File: src/rtl/multi_key_debounce_if.sv
// rtl/multi_key_debounce_if.sv - key inputs, repeat enable and debounced event outputs
interface multi_key_debounce_if #(
  parameter int CH = 4
);
  logic          rep_en;
  logic [CH-1:0] key_i;
  logic [CH-1:0] key_level;
  logic [CH-1:0] key_press;
  logic [CH-1:0] key_release;
  logic [CH-1:0] key_long;
  logic [CH-1:0] key_rep;

  // Key source side: drives raw keys and the repeat enable, consumes events.
  modport master (
    output rep_en,
    output key_i,
    input  key_level,
    input  key_press,
    input  key_release,
    input  key_long,
    input  key_rep
  );

  // Debouncer side.
  modport slave (
    input  rep_en,
    input  key_i,
    output key_level,
    output key_press,
    output key_release,
    output key_long,
    output key_rep
  );
endinterface

File: src/rtl/multi_key_debounce.sv
// rtl/multi_key_debounce.sv - multi-channel key debouncer with long-press and auto-repeat
module multi_key_debounce #(
  parameter int CH         = 4,
  parameter int TICK_DIV   = 500000,
  parameter int DEPTH      = 8,
  parameter int LONG_TICKS = 100,
  parameter int REP_TICKS  = 20
) (
  input  logic                  clk,
  input  logic                  rst_n,
  multi_key_debounce_if.slave   bus
);

  localparam int TW = $clog2(TICK_DIV);
  localparam int HW = $clog2(LONG_TICKS + 1);
  localparam int RW = $clog2(REP_TICKS + 1);

  localparam logic [1:0] ST_RELEASED = 2'd0;
  localparam logic [1:0] ST_PRESSED  = 2'd1;
  localparam logic [1:0] ST_HELD     = 2'd2;

  // Shared sample-tick divider.
  logic [TW-1:0]    tick_cnt_q, tick_cnt_d;
  logic             tick;

  // Two-stage synchroniser; idle level of the raw keys is 1.
  logic [CH-1:0]    sync1_q, sync2_q;

  // Per-channel debounce state.
  logic [DEPTH-1:0] shift_q   [CH];
  logic [DEPTH-1:0] shift_d   [CH];
  logic [1:0]       state_q   [CH];
  logic [1:0]       state_d   [CH];
  logic [HW-1:0]    hold_q    [CH];
  logic [HW-1:0]    hold_d    [CH];
  logic [RW-1:0]    rep_cnt_q [CH];
  logic [RW-1:0]    rep_cnt_d [CH];

  // Registered outputs.
  logic [CH-1:0]    level_q, level_d;
  logic [CH-1:0]    press_q, press_d;
  logic [CH-1:0]    release_q, release_d;
  logic [CH-1:0]    long_q, long_d;
  logic [CH-1:0]    rep_q, rep_d;

  // Tick is decoded from the counter so it lasts exactly one clk per period.
  always_comb begin
    tick       = (tick_cnt_q == TW'(TICK_DIV - 1));
    tick_cnt_d = tick ? '0 : tick_cnt_q + 1'b1;
  end

  // Per-channel FSM: sample on tick, then decide press/release/long/repeat from the post-shift window.
  always_comb begin
    for (int c = 0; c < CH; c++) begin
      shift_d[c]   = shift_q[c];
      state_d[c]   = state_q[c];
      hold_d[c]    = hold_q[c];
      rep_cnt_d[c] = rep_cnt_q[c];
      level_d[c]   = level_q[c];
      press_d[c]   = 1'b0;
      release_d[c] = 1'b0;
      long_d[c]    = 1'b0;
      rep_d[c]     = 1'b0;

      if (tick) begin
        shift_d[c] = {shift_q[c][DEPTH-2:0], sync2_q[c]};
        case (state_q[c])
          ST_RELEASED: begin
            // Active-low keys: a window of all zeros is a stable press.
            if (shift_d[c] == '0) begin
              state_d[c]   = ST_PRESSED;
              level_d[c]   = 1'b1;
              press_d[c]   = 1'b1;
              hold_d[c]    = '0;
              rep_cnt_d[c] = '0;
            end
          end
          ST_PRESSED: begin
            // Release is checked first so it pre-empts a long press on the same tick.
            if (shift_d[c] == '1) begin
              state_d[c]   = ST_RELEASED;
              level_d[c]   = 1'b0;
              release_d[c] = 1'b1;
              hold_d[c]    = '0;
              rep_cnt_d[c] = '0;
            end else begin
              // Hold time keeps counting through bouncy windows; it never exceeds LONG_TICKS.
              hold_d[c] = hold_q[c] + 1'b1;
              if (hold_d[c] == HW'(LONG_TICKS)) begin
                state_d[c]   = ST_HELD;
                long_d[c]    = 1'b1;
                rep_cnt_d[c] = '0;
              end
            end
          end
          ST_HELD: begin
            if (shift_d[c] == '1) begin
              state_d[c]   = ST_RELEASED;
              level_d[c]   = 1'b0;
              release_d[c] = 1'b1;
              hold_d[c]    = '0;
              rep_cnt_d[c] = '0;
            end else if (bus.rep_en) begin
              // Repeat counter returns to zero on each pulse, so it never exceeds REP_TICKS.
              rep_cnt_d[c] = rep_cnt_q[c] + 1'b1;
              if (rep_cnt_d[c] == RW'(REP_TICKS)) begin
                rep_d[c]     = 1'b1;
                rep_cnt_d[c] = '0;
              end
            end else begin
              rep_cnt_d[c] = '0;
            end
          end
          default: begin
            // Unreachable encoding: fall back to a clean released state.
            state_d[c]   = ST_RELEASED;
            level_d[c]   = 1'b0;
            hold_d[c]    = '0;
            rep_cnt_d[c] = '0;
          end
        endcase
      end
    end
  end

  // Divider and synchroniser registers.
  always_ff @(posedge clk or negedge rst_n) begin
    if (!rst_n) begin
      tick_cnt_q <= '0;
      sync1_q    <= '1;
      sync2_q    <= '1;
    end else begin
      tick_cnt_q <= tick_cnt_d;
      sync1_q    <= bus.key_i;
      sync2_q    <= sync1_q;
    end
  end

  // Per-channel state and output registers; reset leaves every key released with no pulse.
  always_ff @(posedge clk or negedge rst_n) begin
    if (!rst_n) begin
      for (int c = 0; c < CH; c++) begin
        shift_q[c]   <= '1;
        state_q[c]   <= ST_RELEASED;
        hold_q[c]    <= '0;
        rep_cnt_q[c] <= '0;
      end
      level_q   <= '0;
      press_q   <= '0;
      release_q <= '0;
      long_q    <= '0;
      rep_q     <= '0;
    end else begin
      for (int c = 0; c < CH; c++) begin
        shift_q[c]   <= shift_d[c];
        state_q[c]   <= state_d[c];
        hold_q[c]    <= hold_d[c];
        rep_cnt_q[c] <= rep_cnt_d[c];
      end
      level_q   <= level_d;
      press_q   <= press_d;
      release_q <= release_d;
      long_q    <= long_d;
      rep_q     <= rep_d;
    end
  end

  assign bus.key_level   = level_q;
  assign bus.key_press   = press_q;
  assign bus.key_release = release_q;
  assign bus.key_long    = long_q;
  assign bus.key_rep     = rep_q;

endmodule

File: src/flat_wrapper.sv
// flat-port wrapper written by rule: the top's interface ports become plain ports
module multi_key_debounce_flat 
#(
  parameter int CH         = 4,
  parameter int TICK_DIV   = 500000,
  parameter int DEPTH      = 8,
  parameter int LONG_TICKS = 100,
  parameter int REP_TICKS  = 20
)
  (clk, rst_n, bus_rep_en, bus_key_i, bus_key_level, bus_key_press, bus_key_release, bus_key_long, bus_key_rep);
  multi_key_debounce_if #(.CH(CH)) bus_i ();
  input  logic clk;
  input  logic rst_n;
  input wire logic [$bits(bus_i.rep_en)-1:0] bus_rep_en;
  input wire logic [$bits(bus_i.key_i)-1:0] bus_key_i;
  output wire logic [$bits(bus_i.key_level)-1:0] bus_key_level;
  output wire logic [$bits(bus_i.key_press)-1:0] bus_key_press;
  output wire logic [$bits(bus_i.key_release)-1:0] bus_key_release;
  output wire logic [$bits(bus_i.key_long)-1:0] bus_key_long;
  output wire logic [$bits(bus_i.key_rep)-1:0] bus_key_rep;
  assign bus_i.rep_en = bus_rep_en;
  assign bus_i.key_i = bus_key_i;
  assign bus_key_level = bus_i.key_level;
  assign bus_key_press = bus_i.key_press;
  assign bus_key_release = bus_i.key_release;
  assign bus_key_long = bus_i.key_long;
  assign bus_key_rep = bus_i.key_rep;
  multi_key_debounce #(.CH(CH), .TICK_DIV(TICK_DIV), .DEPTH(DEPTH), .LONG_TICKS(LONG_TICKS), .REP_TICKS(REP_TICKS)) u_core (.clk(clk), .rst_n(rst_n), .bus(bus_i));
endmodule
File: config.mk
export PLATFORM = ihp-sg13g2
export DESIGN_NAME = multi_key_debounce_flat
export DESIGN_NICKNAME = d
export VERILOG_FILES = /design/src/rtl/multi_key_debounce_if.sv /design/src/rtl/multi_key_debounce.sv /design/src/flat_wrapper.sv
export SDC_FILE = /design/constraint.sdc
export NUM_CORES = 1
export LEC_CHECK = 0
export BUFFER_PORTS_ARGS = -buffer_cell sg13g2_buf_2
export CAP_MARGIN = 40
export CORE_ASPECT_RATIO = 2
export CORE_MARGIN = 30
export CORE_UTILIZATION = 35
export CTS_BUF_LIST = sg13g2_buf_8
export CTS_CLUSTER_DIAMETER = 50
export DETAILED_ROUTE_END_ITERATION = 16
export PLACE_DENSITY_LB_ADDON = 0.05
export SYNTH_ARGS = -nofsm -noshare
export SYNTH_HDL_FRONTEND = slang
export SYNTH_SLANG_ARGS = --single-unit
File: constraint.sdc
create_clock -name clk -period 1.8 [get_ports clk]
set_input_delay 0.27 -clock clk [delete_from_list [all_inputs] [get_ports clk]]
set_output_delay 0.27 -clock clk [all_outputs]
set_load 0.1 [all_outputs]
======== Word-level counts from Yosys, hierarchy flattened ========
Cells that the tools add are included.
storage, ports and cells
  register bits after elaboration ......... 131
  latch bits .............................. 0
  RAM bits ................................ 0
  bits in read-only memories .............. 0
  input port bits ......................... 7
  output and inout port bits .............. 20
  logic and storage cells ................. 238
  memories ................................ 0
operators by class
  $add $sub $neg .......................... 9
  multipliers ............................. 0
  div/mod/pow operators ................... 0
  $lt $le $gt $ge ......................... 0
  equality and inequality tests ........... 37
  shifts and indexed selects .............. 0
  muxes and demuxes ....................... 137
  bitwise operators ....................... 0
  reduce and logical (&&, ||, !) cells .... 28
operator list
  cell                   count
  $mux 5                 24
  $mux 7                 12
  $pmux 7 s3             4
  $mux 1                 68
  $pmux 5 s3             4
  $reduce_and 3->1       12
  $eq 8x8->1 const B     4
  $logic_not 8->1        4
  $mux 2                 16
  $add 7x1->7 const B    4
  $eq 7x7->1 const B     4
  $ne 2x1->1 const B     12
  $pmux 2 s3             4
  $add 5x1->5 const B    4
  $eq 5x5->1 const B     4
  $add 19x1->19 const B  1
  $eq 19x19->1 const B   1
  $mux 19                1
  $reduce_and 4->1       4
  $ne 3x1->1 const B     4
  $eq 2x1->1 const B     4
  $eq 2x2->1 const B     4
  $logic_not 2->1        4
  $pmux 1 s2             4
  $reduce_or 2->1        4

======== Depth between registers and ports, before layout ========
Gate-level depths: netlist (run 1).
  depth in word-level cells ............... 7
  depth in mapped cells ................... 9
  depth with buffers taken out ............ 6

======== Least setup slack after synthesis (run 1) ========
OpenSTA, ideal clock, no wires.
  path type ............................... flip-flop to flip-flop
  from .................................... reg u_core.tick_cnt_q[0]
  to ...................................... reg u_core.tick_cnt_q[17]
  library setup time ...................... 122 ps
  arrival ................................. 1340 ps
  required time ........................... 1678 ps
  slack ................................... 338 ps
  stages on the path, launching flop included .. 8
  buffers on the path ..................... 1
  period minus slack after synthesis ...... 1462 ps
  cell sequence ........................... dfrbpq_1 > and4_1 > buf_8 > nand3_1 > nor4_2 > nand4_1 > nor2_1 > mux2_1
on the way
  cells in the longest elaborated chain, start to end .. 2
  elaborated cells between the ends (all ways) .. 3
  those cells by class .................... add/sub (1); eq/ne (1); mux (1)
ends and longest elaborated chain
  element                                               line                                                source
  start: declaration                                    multi_key_debounce.sv:23                            logic [TW-1:0] tick_cnt_q, tick_cnt_d;
  start signal: assignment                              multi_key_debounce.sv:133                           tick_cnt_q <= tick_cnt_d;
  $add 19x1->19 / $eq 19x19->1 (equally long branches)  multi_key_debounce.sv:49, multi_key_debounce.sv:48
  $mux 19 *                                             multi_key_debounce.sv:49                            tick_cnt_d = tick ? '0 : tick_cnt_q + 1'b1;
  net u_core.tick_cnt_d[17]                             multi_key_debounce.sv:23
Mark *: on every way through the listed nets, which the timed path passes. The rest lies on a longest branch.
A chain may end at the register's enable or synchronous reset.

======== Worst setup path in the final report (run 1) ========
  from .................................... reg u_core.tick_cnt_q[0]
  to ...................................... reg u_core.shift_q[3] in the netlist's numbering
on the way
  cells in the longest elaborated chain, start to end .. 1
ends and longest elaborated chain
  element                         line                       source
  $eq 19x19->1                    multi_key_debounce.sv:48   tick = (tick_cnt_q == TW'(TICK_DIV - 1));
  end signal: indexed assignment  multi_key_debounce.sv:155  shift_q[c] <= shift_d[c];
  end: declaration                multi_key_debounce.sv:30   logic [DEPTH-1:0] shift_q [CH];
No other way between the ends.

==> metrics.txt, run 1 <==
vias per std cell=6.45; CP bufs+invs=3; Slew HR=84.7%; max_cap viols=0; Top Ports=27; vias in the first global route=4758; LEAKAGE=1270 nW; Antenna Cells=0; cts bufs inserted=49; final setup fails=0; worst skew pair latency=0.30 ns; drt pass-1 iters=4; Max clock buf depth=3; peak supply drop=10.0 mV; synth unique cells=30; critical path's slowest cell=and4_1; Final min period=1.64 ns; Reg area=0.00642 mm2; commonest non-fill, non-tap cell in the layout=dfrbpq_1; CP arrival=1.82 ns; Final Hold Vio Count=0; yosys warns=1; max-fanout violation count=1; aggregate global-route resource usage=4.76%; Worst-Margin Slew=0.383 ns; outcome=complete, but fails checks; Final WS setup=0.163 ns; Seq cells post-synth=131; Hold WC Path Type=in -> reg; synth-to-layout area growth=13.1%; family with the most delay on the worst path=simple AND/OR/NAND/NOR gates; # rows=67; clk slew on worst S/H paths=0.02 ns; most frequent cells in the layout=dfrbpq_1, o21ai_1, buf_1; unrepaired setup endpoints after global routing=no; Place WS=0.114 ns; DIE AREA=0.0590 mm2; Power Density=538 mW/mm2; FILL cells=1991; clk root buf=buf_8; Cells after Synth=637; core box area=0.0322 mm2; post-DP HPWL=15.3 mm; Remaining DRCs=0; Worst path max stage delay=0.24 ns; Via Count=4731; syn avg cell area=17.9 um2; Die Wd=187 um; Routed WL=20.4 mm; share of cells above drive strength 1=11.5%; Highest Clock Rate=0.611 GHz; TritonCTS clock tree=done; fin crit share=91.0%; post-cts hold buffer count=0; CP dominant cell by count=buf_1; Routed Antenna Nets=0; global route total overflow=0; Slew Limit Fails=0; gpl congestion=0.482; pin count of the biggest net entering global routing=17; Die H=315 um; multi-input logic area=0.00444 mm2; final hold slack=0.0733 ns; global-route wire length before repair=32.2 mm; initial antenna violation count=0; initial core utilization=35.3%; syn_nets=644; CTS Sinks=131; CP endpoint kind=flop; Sum Neg Setup Slack=0 ns; sequential element share of the synthesized area=56.4%; Iteration-0 DRC Markers=224; CP Max Fanout=8; mapped cell area=0.0114 mm2; crit start category=flop; nets=739; worst path cell trace=and4_1 -> nand3b_1 -> buf_1 -> nand3b_1 -> buf_1 -> buf_1 -> mux2_1; CTS H-Tree Depth=5; data required time of the critical path=1.98 ns; n_taps=0; Crit Path Class=reg -> reg; drt wl/cell=27.8 um; Buffers on Ports=26; failing checks=fanout limit; Clock Skews=0.00802 ns
-- Yosys cell counts --
library cell,count,share of area [%]
and2_1,7,0.56
xor2_1,6,0.77
nor3_1,22,1.8
nand2_1,49,3.1
nand3b_1,8,0.89
nor4_1,21,2.0
o21ai_1,88,7.0
a21oi_1,27,2.2
mux2_1,34,5.4
or2_1,10,0.80
and3_1,4,0.45
nand2b_1,30,2.4
buf_8,3,0.62
a21o_1,14,1.6
nand3_1,24,1.9
nor4_2,1,0.19
a21oi_2,1,0.13
or4_1,9,1.1
a22oi_1,4,0.38
nor2_1,39,2.5
nand2_2,2,0.19
nand4_1,14,1.3
nor2b_1,4,0.32
or3_1,3,0.33
xnor2_1,11,1.4
dfrbpq_1,131,56
and4_1,2,0.26
inv_1,31,1.5
buf_1,35,2.2
buf_2,3,0.24
-- state kept, by name (all words and copies together), names as in the netlist, 8 cells and up --
register           flops
u_core.tick_cnt_q     19
u_core.state_q         8
u_core.hold_q         28
u_core.rep_cnt_q      20
u_core.shift_q        28
-- timing repair --
| item | 4_1_cts | 5_1_grt |
|---|---|---|
| gates resized for setup | 0 | 2 |
| setup buffers | 0 | 5 |
| setup endpoints to repair | 0 | 13 |
-- where the power goes --
group          switching [mW]  internal (mW)
clock network           0.940           1.99
registers             0.00343           3.92
logic                  0.0492         0.0152
total                   0.993           5.93
-- layout make-up --
type,count,share of cell area [%]
multi-input combinational,434,34.5
clock inverter,3,0.127
inverter,31,1.31
sequential,131,49.9
clock buffer,49,8.98
timing repair buffer,85,5.22
-- cell families after synthesis --
logic type | Yosys count | share of synthesized area [%]
buf+inv | 72 | 4.58
mux | 34 | 5.42
simple gates | 249 | 20.2
xor+xnor | 17 | 2.17
compound gates | 134 | 11.2
flops | 131 | 56.4
-- through the flow --
| stage | cell area (um2) | util [%] | std cells | total power [mW] |
|---|---|---|---|---|
| 2_1_floorplan | 11400 | - | 637 | 3.96 |
| 5_1_grt | 12900 | 39.9 | 733 | 7.13 |
| 3_3_place_gp | 11700 | 36.2 | 676 | 4.02 |
| 6_report | 12900 | 39.9 | 733 | 6.92 |
| 4_1_cts | 12800 | 39.8 | 728 | 6.98 |
| 3_5_place_dp | 11700 | 36.2 | 676 | 4.02 |
-- layer usage --
layer | wire length [um] | up-vias | track usage [%]
Metal5 | 0 | - | 0
Metal4 | 332 | 0 | 0
Metal3 | 7410 | 67 | 6.17
Metal2 | 12600 | 2148 | 13.8
Metal1 | - | 2516 | -
-- worst paths after layout --
check	start	to	slack (ns)	cells after the start
max reg2reg	u_core.tick_cnt_q[0]	u_core.shift_q[3]	0.16	7
min in group asynchronous	rst_n	u_core.sync1_q[0]	0.36	2
max	u_core.tick_cnt_q[0]	u_core.shift_q[3]	0.16	7
min reg2reg	u_core.sync1_q[1]	u_core.sync2_q[1]	0.19	0
min	bus_key_i[1]	u_core.sync1_q[1]	0.07	2
max in group asynchronous	rst_n	u_core.sync1_q[1]	1.05	4
Note: power is estimated with default switching activity, not from simulation.
==> run 2: changes to the inputs <==
Settings changed: PLACE_DENSITY set to 0.58, PLACE_DENSITY_LB_ADDON 0.05 to unset.
==> metrics.txt, run 2 (same netlist as run 1, synthesis figures left out) <==
failing checks=fanout limit; drt wl/cell=26.5 um (-4.6%); Die H=315 um (unchanged); gpl congestion=0.480 (-0.56%); LEAKAGE=1280 nW (+0.54%); commonest non-fill, non-tap cell in the layout=dfrbpq_1; max-fanout violation count=1 (unchanged); Final min period=1.66 ns (+0.0259 ns); Worst-Margin Slew=0.369 ns (-0.0140 ns); Post-CTS Setup Inserts=0 (unchanged); Slew HR=85.3% (+0.56 points); max_cap viols=0 (unchanged); final setup fails=0 (unchanged); peak supply drop=5.76 mV (-43%); Metal2 WL=11.7 mm (-7.5%); CP Max Fanout=8 (unchanged); CTS H-Tree Depth=5 (unchanged); most frequent cells in the layout=dfrbpq_1, o21ai_1, buf_8; Routed WL=19.2 mm (-5.9%); cts bufs inserted=49 (unchanged); Pint=5.93 mW (about the same); Comb power frac=0.9% (about the same); Via Count=4825 (+2.0%); Remaining DRCs=0 (unchanged); post-cts hold buffer count=0 (unchanged); Buffers on Ports=26 (unchanged); Routed Antenna Nets=0 (unchanged); post-cts gate resize count=0 (unchanged); global route total overflow=0 (unchanged); vias per std cell=6.67 (+3.4%); reg2reg path depth=8 (+1); final hold slack=0.0754 ns (+0.00217 ns); vias in the first global route=4685 (-1.5%); Hold Crit Start=bus_key_i[1]; core box area=0.0322 mm2 (unchanged); initial antenna violation count=0 (unchanged); post-DP HPWL=14.1 mm (-7.5%); unrepaired setup endpoints after global routing=no; DR WL Metal4=736 um (+120%); Clock Skews=0.00792 ns (-0.0000919 ns); drt pass-1 iters=4 (unchanged); crit start category=flop; r2r startpoint=u_core.tick_cnt_q[0]; DIE AREA=0.0590 mm2 (unchanged); Sum Neg Setup Slack=0 ns (unchanged); CP arrival=1.84 ns (+0.02 ns); nets=729 (-1.4%); initial core utilization=35.3% (unchanged); hold depth=2 (unchanged); pin count of the biggest net entering global routing=17 (unchanged); post-layout util=39.8% (-0.16 points); Top Ports=27 (unchanged); share of cells above drive strength 1=11.3% (-0.12 points); Hold WC Path Type=in -> reg; Reg power frac=56.7% (about the same); Metal3 routed WL=6.75 mm (-8.8%); CTS Sinks=131 (unchanged); outcome=complete, but fails checks; P_sw=0.992 mW (about the same); Slew Limit Fails=0 (unchanged); Reg area=0.00642 mm2 (unchanged); Clk pwr share=42.4% (about the same); Crit Path Class=reg -> reg; aggregate global-route resource usage=4.46% (-0.30 points); data required time of the critical path=1.98 ns (about the same); top sig layer=Metal4; n_taps=0 (unchanged); clk root buf=buf_8; Highest Clock Rate=0.601 GHz (-1.6%); Switching Fraction=14.3% (about the same); Antenna Cells=0 (unchanged); global-route wire length before repair=30.5 mm (-5.6%); Iteration-0 DRC Markers=294 (+31%); CP endpoint kind=flop; Final Hold Vio Count=0 (unchanged); # rows=67 (unchanged); fin crit share=92.4% (+1.4 points); Die Wd=187 um (unchanged); Power Density=540 mW/mm2 (+0.40%); Max clock buf depth=3 (unchanged); biggest regs=u_core.hold_q x28, u_core.shift_q x28, u_core.rep_cnt_q x20; synth-to-layout area growth=12.7%; multi-input logic area=0.00444 mm2 (about the same); worst skew pair latency=0.30 ns (about the same); TritonCTS clock tree=done; clk slew on worst S/H paths=0.03 ns (about the same); reg2reg setup slack=0.14 ns (-0.03 ns); Worst Setup SP=u_core.tick_cnt_q[0]; FILL cells=1985 (-0.30%)
-- run 2: cell count changes in the layout (fill, tap and decap cells not counted) --
cell,before,now
buf_4,0,1
or3_1,2,3
buf_8,49,50
nand2b_1,30,29
buf_1,55,47
nand2b_2,0,1
buf_2,30,26
or3_2,1,0
-- run 2: layout make-up --
class | count | area share, %
flip-flops and latches | 131 | 50.1
multi-input cells | 434 | 34.7
clock buffers | 49 | 9.02
repair buffers | 75 | 4.80
inverters | 31 | 1.32
clock inverters | 3 | 0.127
-- run 2: path summary, 6_finish.rpt --
path                                            to
min reg2reg                      u_core.sync2_q[0]
min                              u_core.sync1_q[1]
max                        u_core.bus.key_level[1]
max reg2reg                u_core.bus.key_level[1]
max in group asynchronous         u_core.hold_q[1]
min in group asynchronous       u_core.shift_q[16]
-- run 2: metal layers --
layer   global-route usage [%]  vias up
Metal5                       0        -
Metal4                  0.0454        0
Metal3                    5.51      129
Metal2                    13.3     2198
Metal1                       -     2498
-- run 2: through the flow --
stage | worst slack (ns) | total power, mW | instance area, um2 | instances
2_1_floorplan | 0.338 | 3.96 | 11400 | 637
5_1_grt | 0.000456 | 7.12 | 12800 | 723
3_3_place_gp | 0.187 | 4.02 | 11600 | 671
6_report | 0.137 | 6.92 | 12800 | 723
3_5_place_dp | 0.137 | 4.02 | 11600 | 671
4_1_cts | 0.124 | 6.97 | 12800 | 723
-- run 2: power by group through the flow --
stage                     Clock [mW]  Sequential [mW]  Combinational, mW
final                           2.93             3.92             0.0650
after global routing            3.12             3.92             0.0738
after CTS                       2.98             3.92             0.0676
after detailed placement           0             3.95             0.0678
after global placement             0             3.95             0.0656
after floorplan                    0             3.95            0.00588
-- run 2: worst max-delay path: stages, from the launching register on --
cell and delay [ns]:
dfrbpq_1 0.22, and4_1 0.24, nand2_1 0.14, nor4_1 0.20
buf_1 0.26, nand2b_1 0.12, buf_1 0.17, o21ai_1 0.13
nand2_1 0.07
==> run 3: changes to the inputs <==
Settings changed: CELL_PAD_IN_SITES_DETAIL_PLACEMENT set to 0, CELL_PAD_IN_SITES_GLOBAL_PLACEMENT set to 1, PLACE_DENSITY 0.58 to 0.66.
==> metrics.txt, run 3 (same netlist as run 1, synthesis figures left out) <==
outcome=complete, but fails checks; failing checks=fanout limit; Reg power frac=56.7% (about the same); post-layout util=39.6% (-0.15 points); Final Hold Vio Count=0 (unchanged); Worst-Margin Slew=0.384 ns (+0.0153 ns); Metal4 usage=0.0151% (-0.030 points); Final WS setup=0.146 ns (+0.00929 ns); Post-DP Area=0.0116 mm2 (-0.48%); Routed WL=19.8 mm (+3.3%); Metal2 Resource Use GR=13.8% (+0.53 points); Via Count=4697 (-2.7%); vias in the first global route=4662 (-0.49%); Iteration-0 DRC Markers=263 (-11%); Routed Antenna Nets=0 (unchanged); CP Max Fanout=5 (-3); Place WS=0.0835 ns (-0.0538 ns); aggregate global-route resource usage=4.61% (+0.15 points); Metal2 WL=12.5 mm (+6.6%); DIE AREA=0.0590 mm2 (unchanged); drt pass-1 iters=4 (unchanged); total power=6.92 mW (about the same); Clk pwr share=42.4% (about the same); max_cap viols=0 (unchanged); Slew HR=84.7% (-0.61 points); data required time of the critical path=1.98 ns (about the same); Max clock buf depth=3 (unchanged); crit start category=flop; DR WL Metal4=397 um (-46%); Hold WC Path Type=in -> reg; Slew Limit Fails=0 (unchanged); share of cells above drive strength 1=11.9% (+0.51 points); # rows=67 (unchanged); Most Crowded Layer GR=Metal2; post-DP HPWL=14.7 mm (+4.0%); Highest Clock Rate=0.605 GHz (+0.56%); Buffers on Ports=26 (unchanged); TritonCTS clock tree=done; drt wl/cell=27.6 um (+4.1%); commonest non-fill, non-tap cell in the layout=dfrbpq_1; post-cts hold buffer count=0 (unchanged); unrepaired setup endpoints after global routing=no; global-route wire length before repair=31.2 mm (+2.5%); Comb power frac=0.9% (about the same); Remaining DRCs=0 (unchanged); Final min period=1.65 ns (-0.00929 ns); CTS Sinks=131 (unchanged); P_sw=0.996 mW (+0.37%); fin area=0.0128 mm2 (-0.38%); global route total overflow=0 (unchanged); Top Ports=27 (unchanged); cts bufs inserted=49 (unchanged); Inst Count DP=665 (-0.89%); Crit Path Class=reg -> reg; fin crit share=91.9% (-0.52 points); biggest regs=u_core.hold_q x28, u_core.shift_q x28, u_core.rep_cnt_q x20; LEAKAGE=1290 nW (+0.57%); pin count of the biggest net entering global routing=17 (unchanged); Metal3 routed WL=6.94 mm (+2.8%); vias per std cell=6.55 (-1.8%); clk root buf=buf_8; final setup fails=0 (unchanged); initial antenna violation count=0 (unchanged); CP endpoint kind=flop; gpl congestion=0.478 (-0.38%); nets=723 (-0.82%); synth-to-layout area growth=12.2%; core box area=0.0322 mm2 (unchanged); Die Wd=187 um (unchanged); Pint=5.92 mW (about the same); final cell count without fillers=717 (-0.83%); CP arrival=1.84 ns (about the same); worst skew pair latency=0.30 ns (about the same); Switching Fraction=14.4% (+0.052 points); Die H=315 um (unchanged); CTS H-Tree Depth=5 (unchanged); final hold slack=0.0764 ns (+0.000974 ns); most frequent cells in the layout=dfrbpq_1, o21ai_1, buf_8; peak supply drop=4.31 mV (-25%); initial core utilization=35.3% (unchanged); Sum Neg Setup Slack=0 ns (unchanged); n_taps=0 (unchanged); GRT Metal3 Usage=5.65% (+0.14 points); max-fanout violation count=1 (unchanged); Power Density=542 mW/mm2 (+0.39%); FILL cells=1966 (-0.96%); Clock Skews=0.00728 ns (-0.000642 ns); clk slew on worst S/H paths=0.02 ns (about the same); Antenna Cells=0 (unchanged)
run 3: cell types whose count changed in the layout (fill, tap and decap cells not counted), sizes merged:
cell / change
buf: -6
run 3: repair_timing:
item                       in CTS  in global routing
gates resized for setup         0                  3
setup buffers                   0                  0
setup endpoints to repair       0                  5
run 3: final timing paths:
| check | cells past startpoint | endpoint | slack, ns | startpoint |
|---|---|---|---|---|
| min in group asynchronous | 1 | u_core.rep_cnt_q[16] | 0.24 | rst_n |
| worst min register to register | 0 | u_core.sync2_q[1] | 0.19 | u_core.sync1_q[1] |
| worst max-delay path | 6 | u_core.tick_cnt_q[18] | 0.15 | u_core.tick_cnt_q[0] |
| worst max register to register | 6 | u_core.tick_cnt_q[18] | 0.15 | u_core.tick_cnt_q[0] |
| max in group asynchronous | 3 | u_core.rep_cnt_q[9] | 1.02 | rst_n |
| worst min-delay path | 2 | u_core.sync1_q[1] | 0.08 | bus_key_i[1] |
run 3: worst max-delay path, cell delays in order, from the launching register on:
cell	delay (ns)
dfrbpq_1	0.22
and4_1	0.24
nand3_1	0.23
nor4_2	0.27
nand4_1	0.28
nor2_1	0.12
mux2_1	0.18
run 3: power groups by stage:
stage / Sequential, mW / Combinational (mW) / Clock [mW]
5_1_grt: 3.92 / 0.0691 / 3.13
6_report: 3.92 / 0.0609 / 2.94
2_1_floorplan: 3.95 / 0.00588 / 0
3_3_place_gp: 3.95 / 0.0627 / 0
3_5_place_dp: 3.95 / 0.0636 / 0
4_1_cts: 3.92 / 0.0636 / 2.99
run 3: cell type report:
type / count / area, um2 / share of cell area (%)
Clock inverter: 3 / 16.3 / 0.128
Inverter: 31 / 169 / 1.32
Clock buffer: 49 / 1160 / 9.05
Multi-Input combinational cell: 434 / 4450 / 34.8
Sequential cell: 131 / 6420 / 50.3
Timing Repair Buffer: 69 / 559 / 4.38
run 3: routing by layer:
layer / part of all wire, % / up-vias
Metal3: 35 / 92
Metal4: 2.0 / 0
Metal1: - / 2482
Metal5: 0 / -
Metal2: 63 / 2123
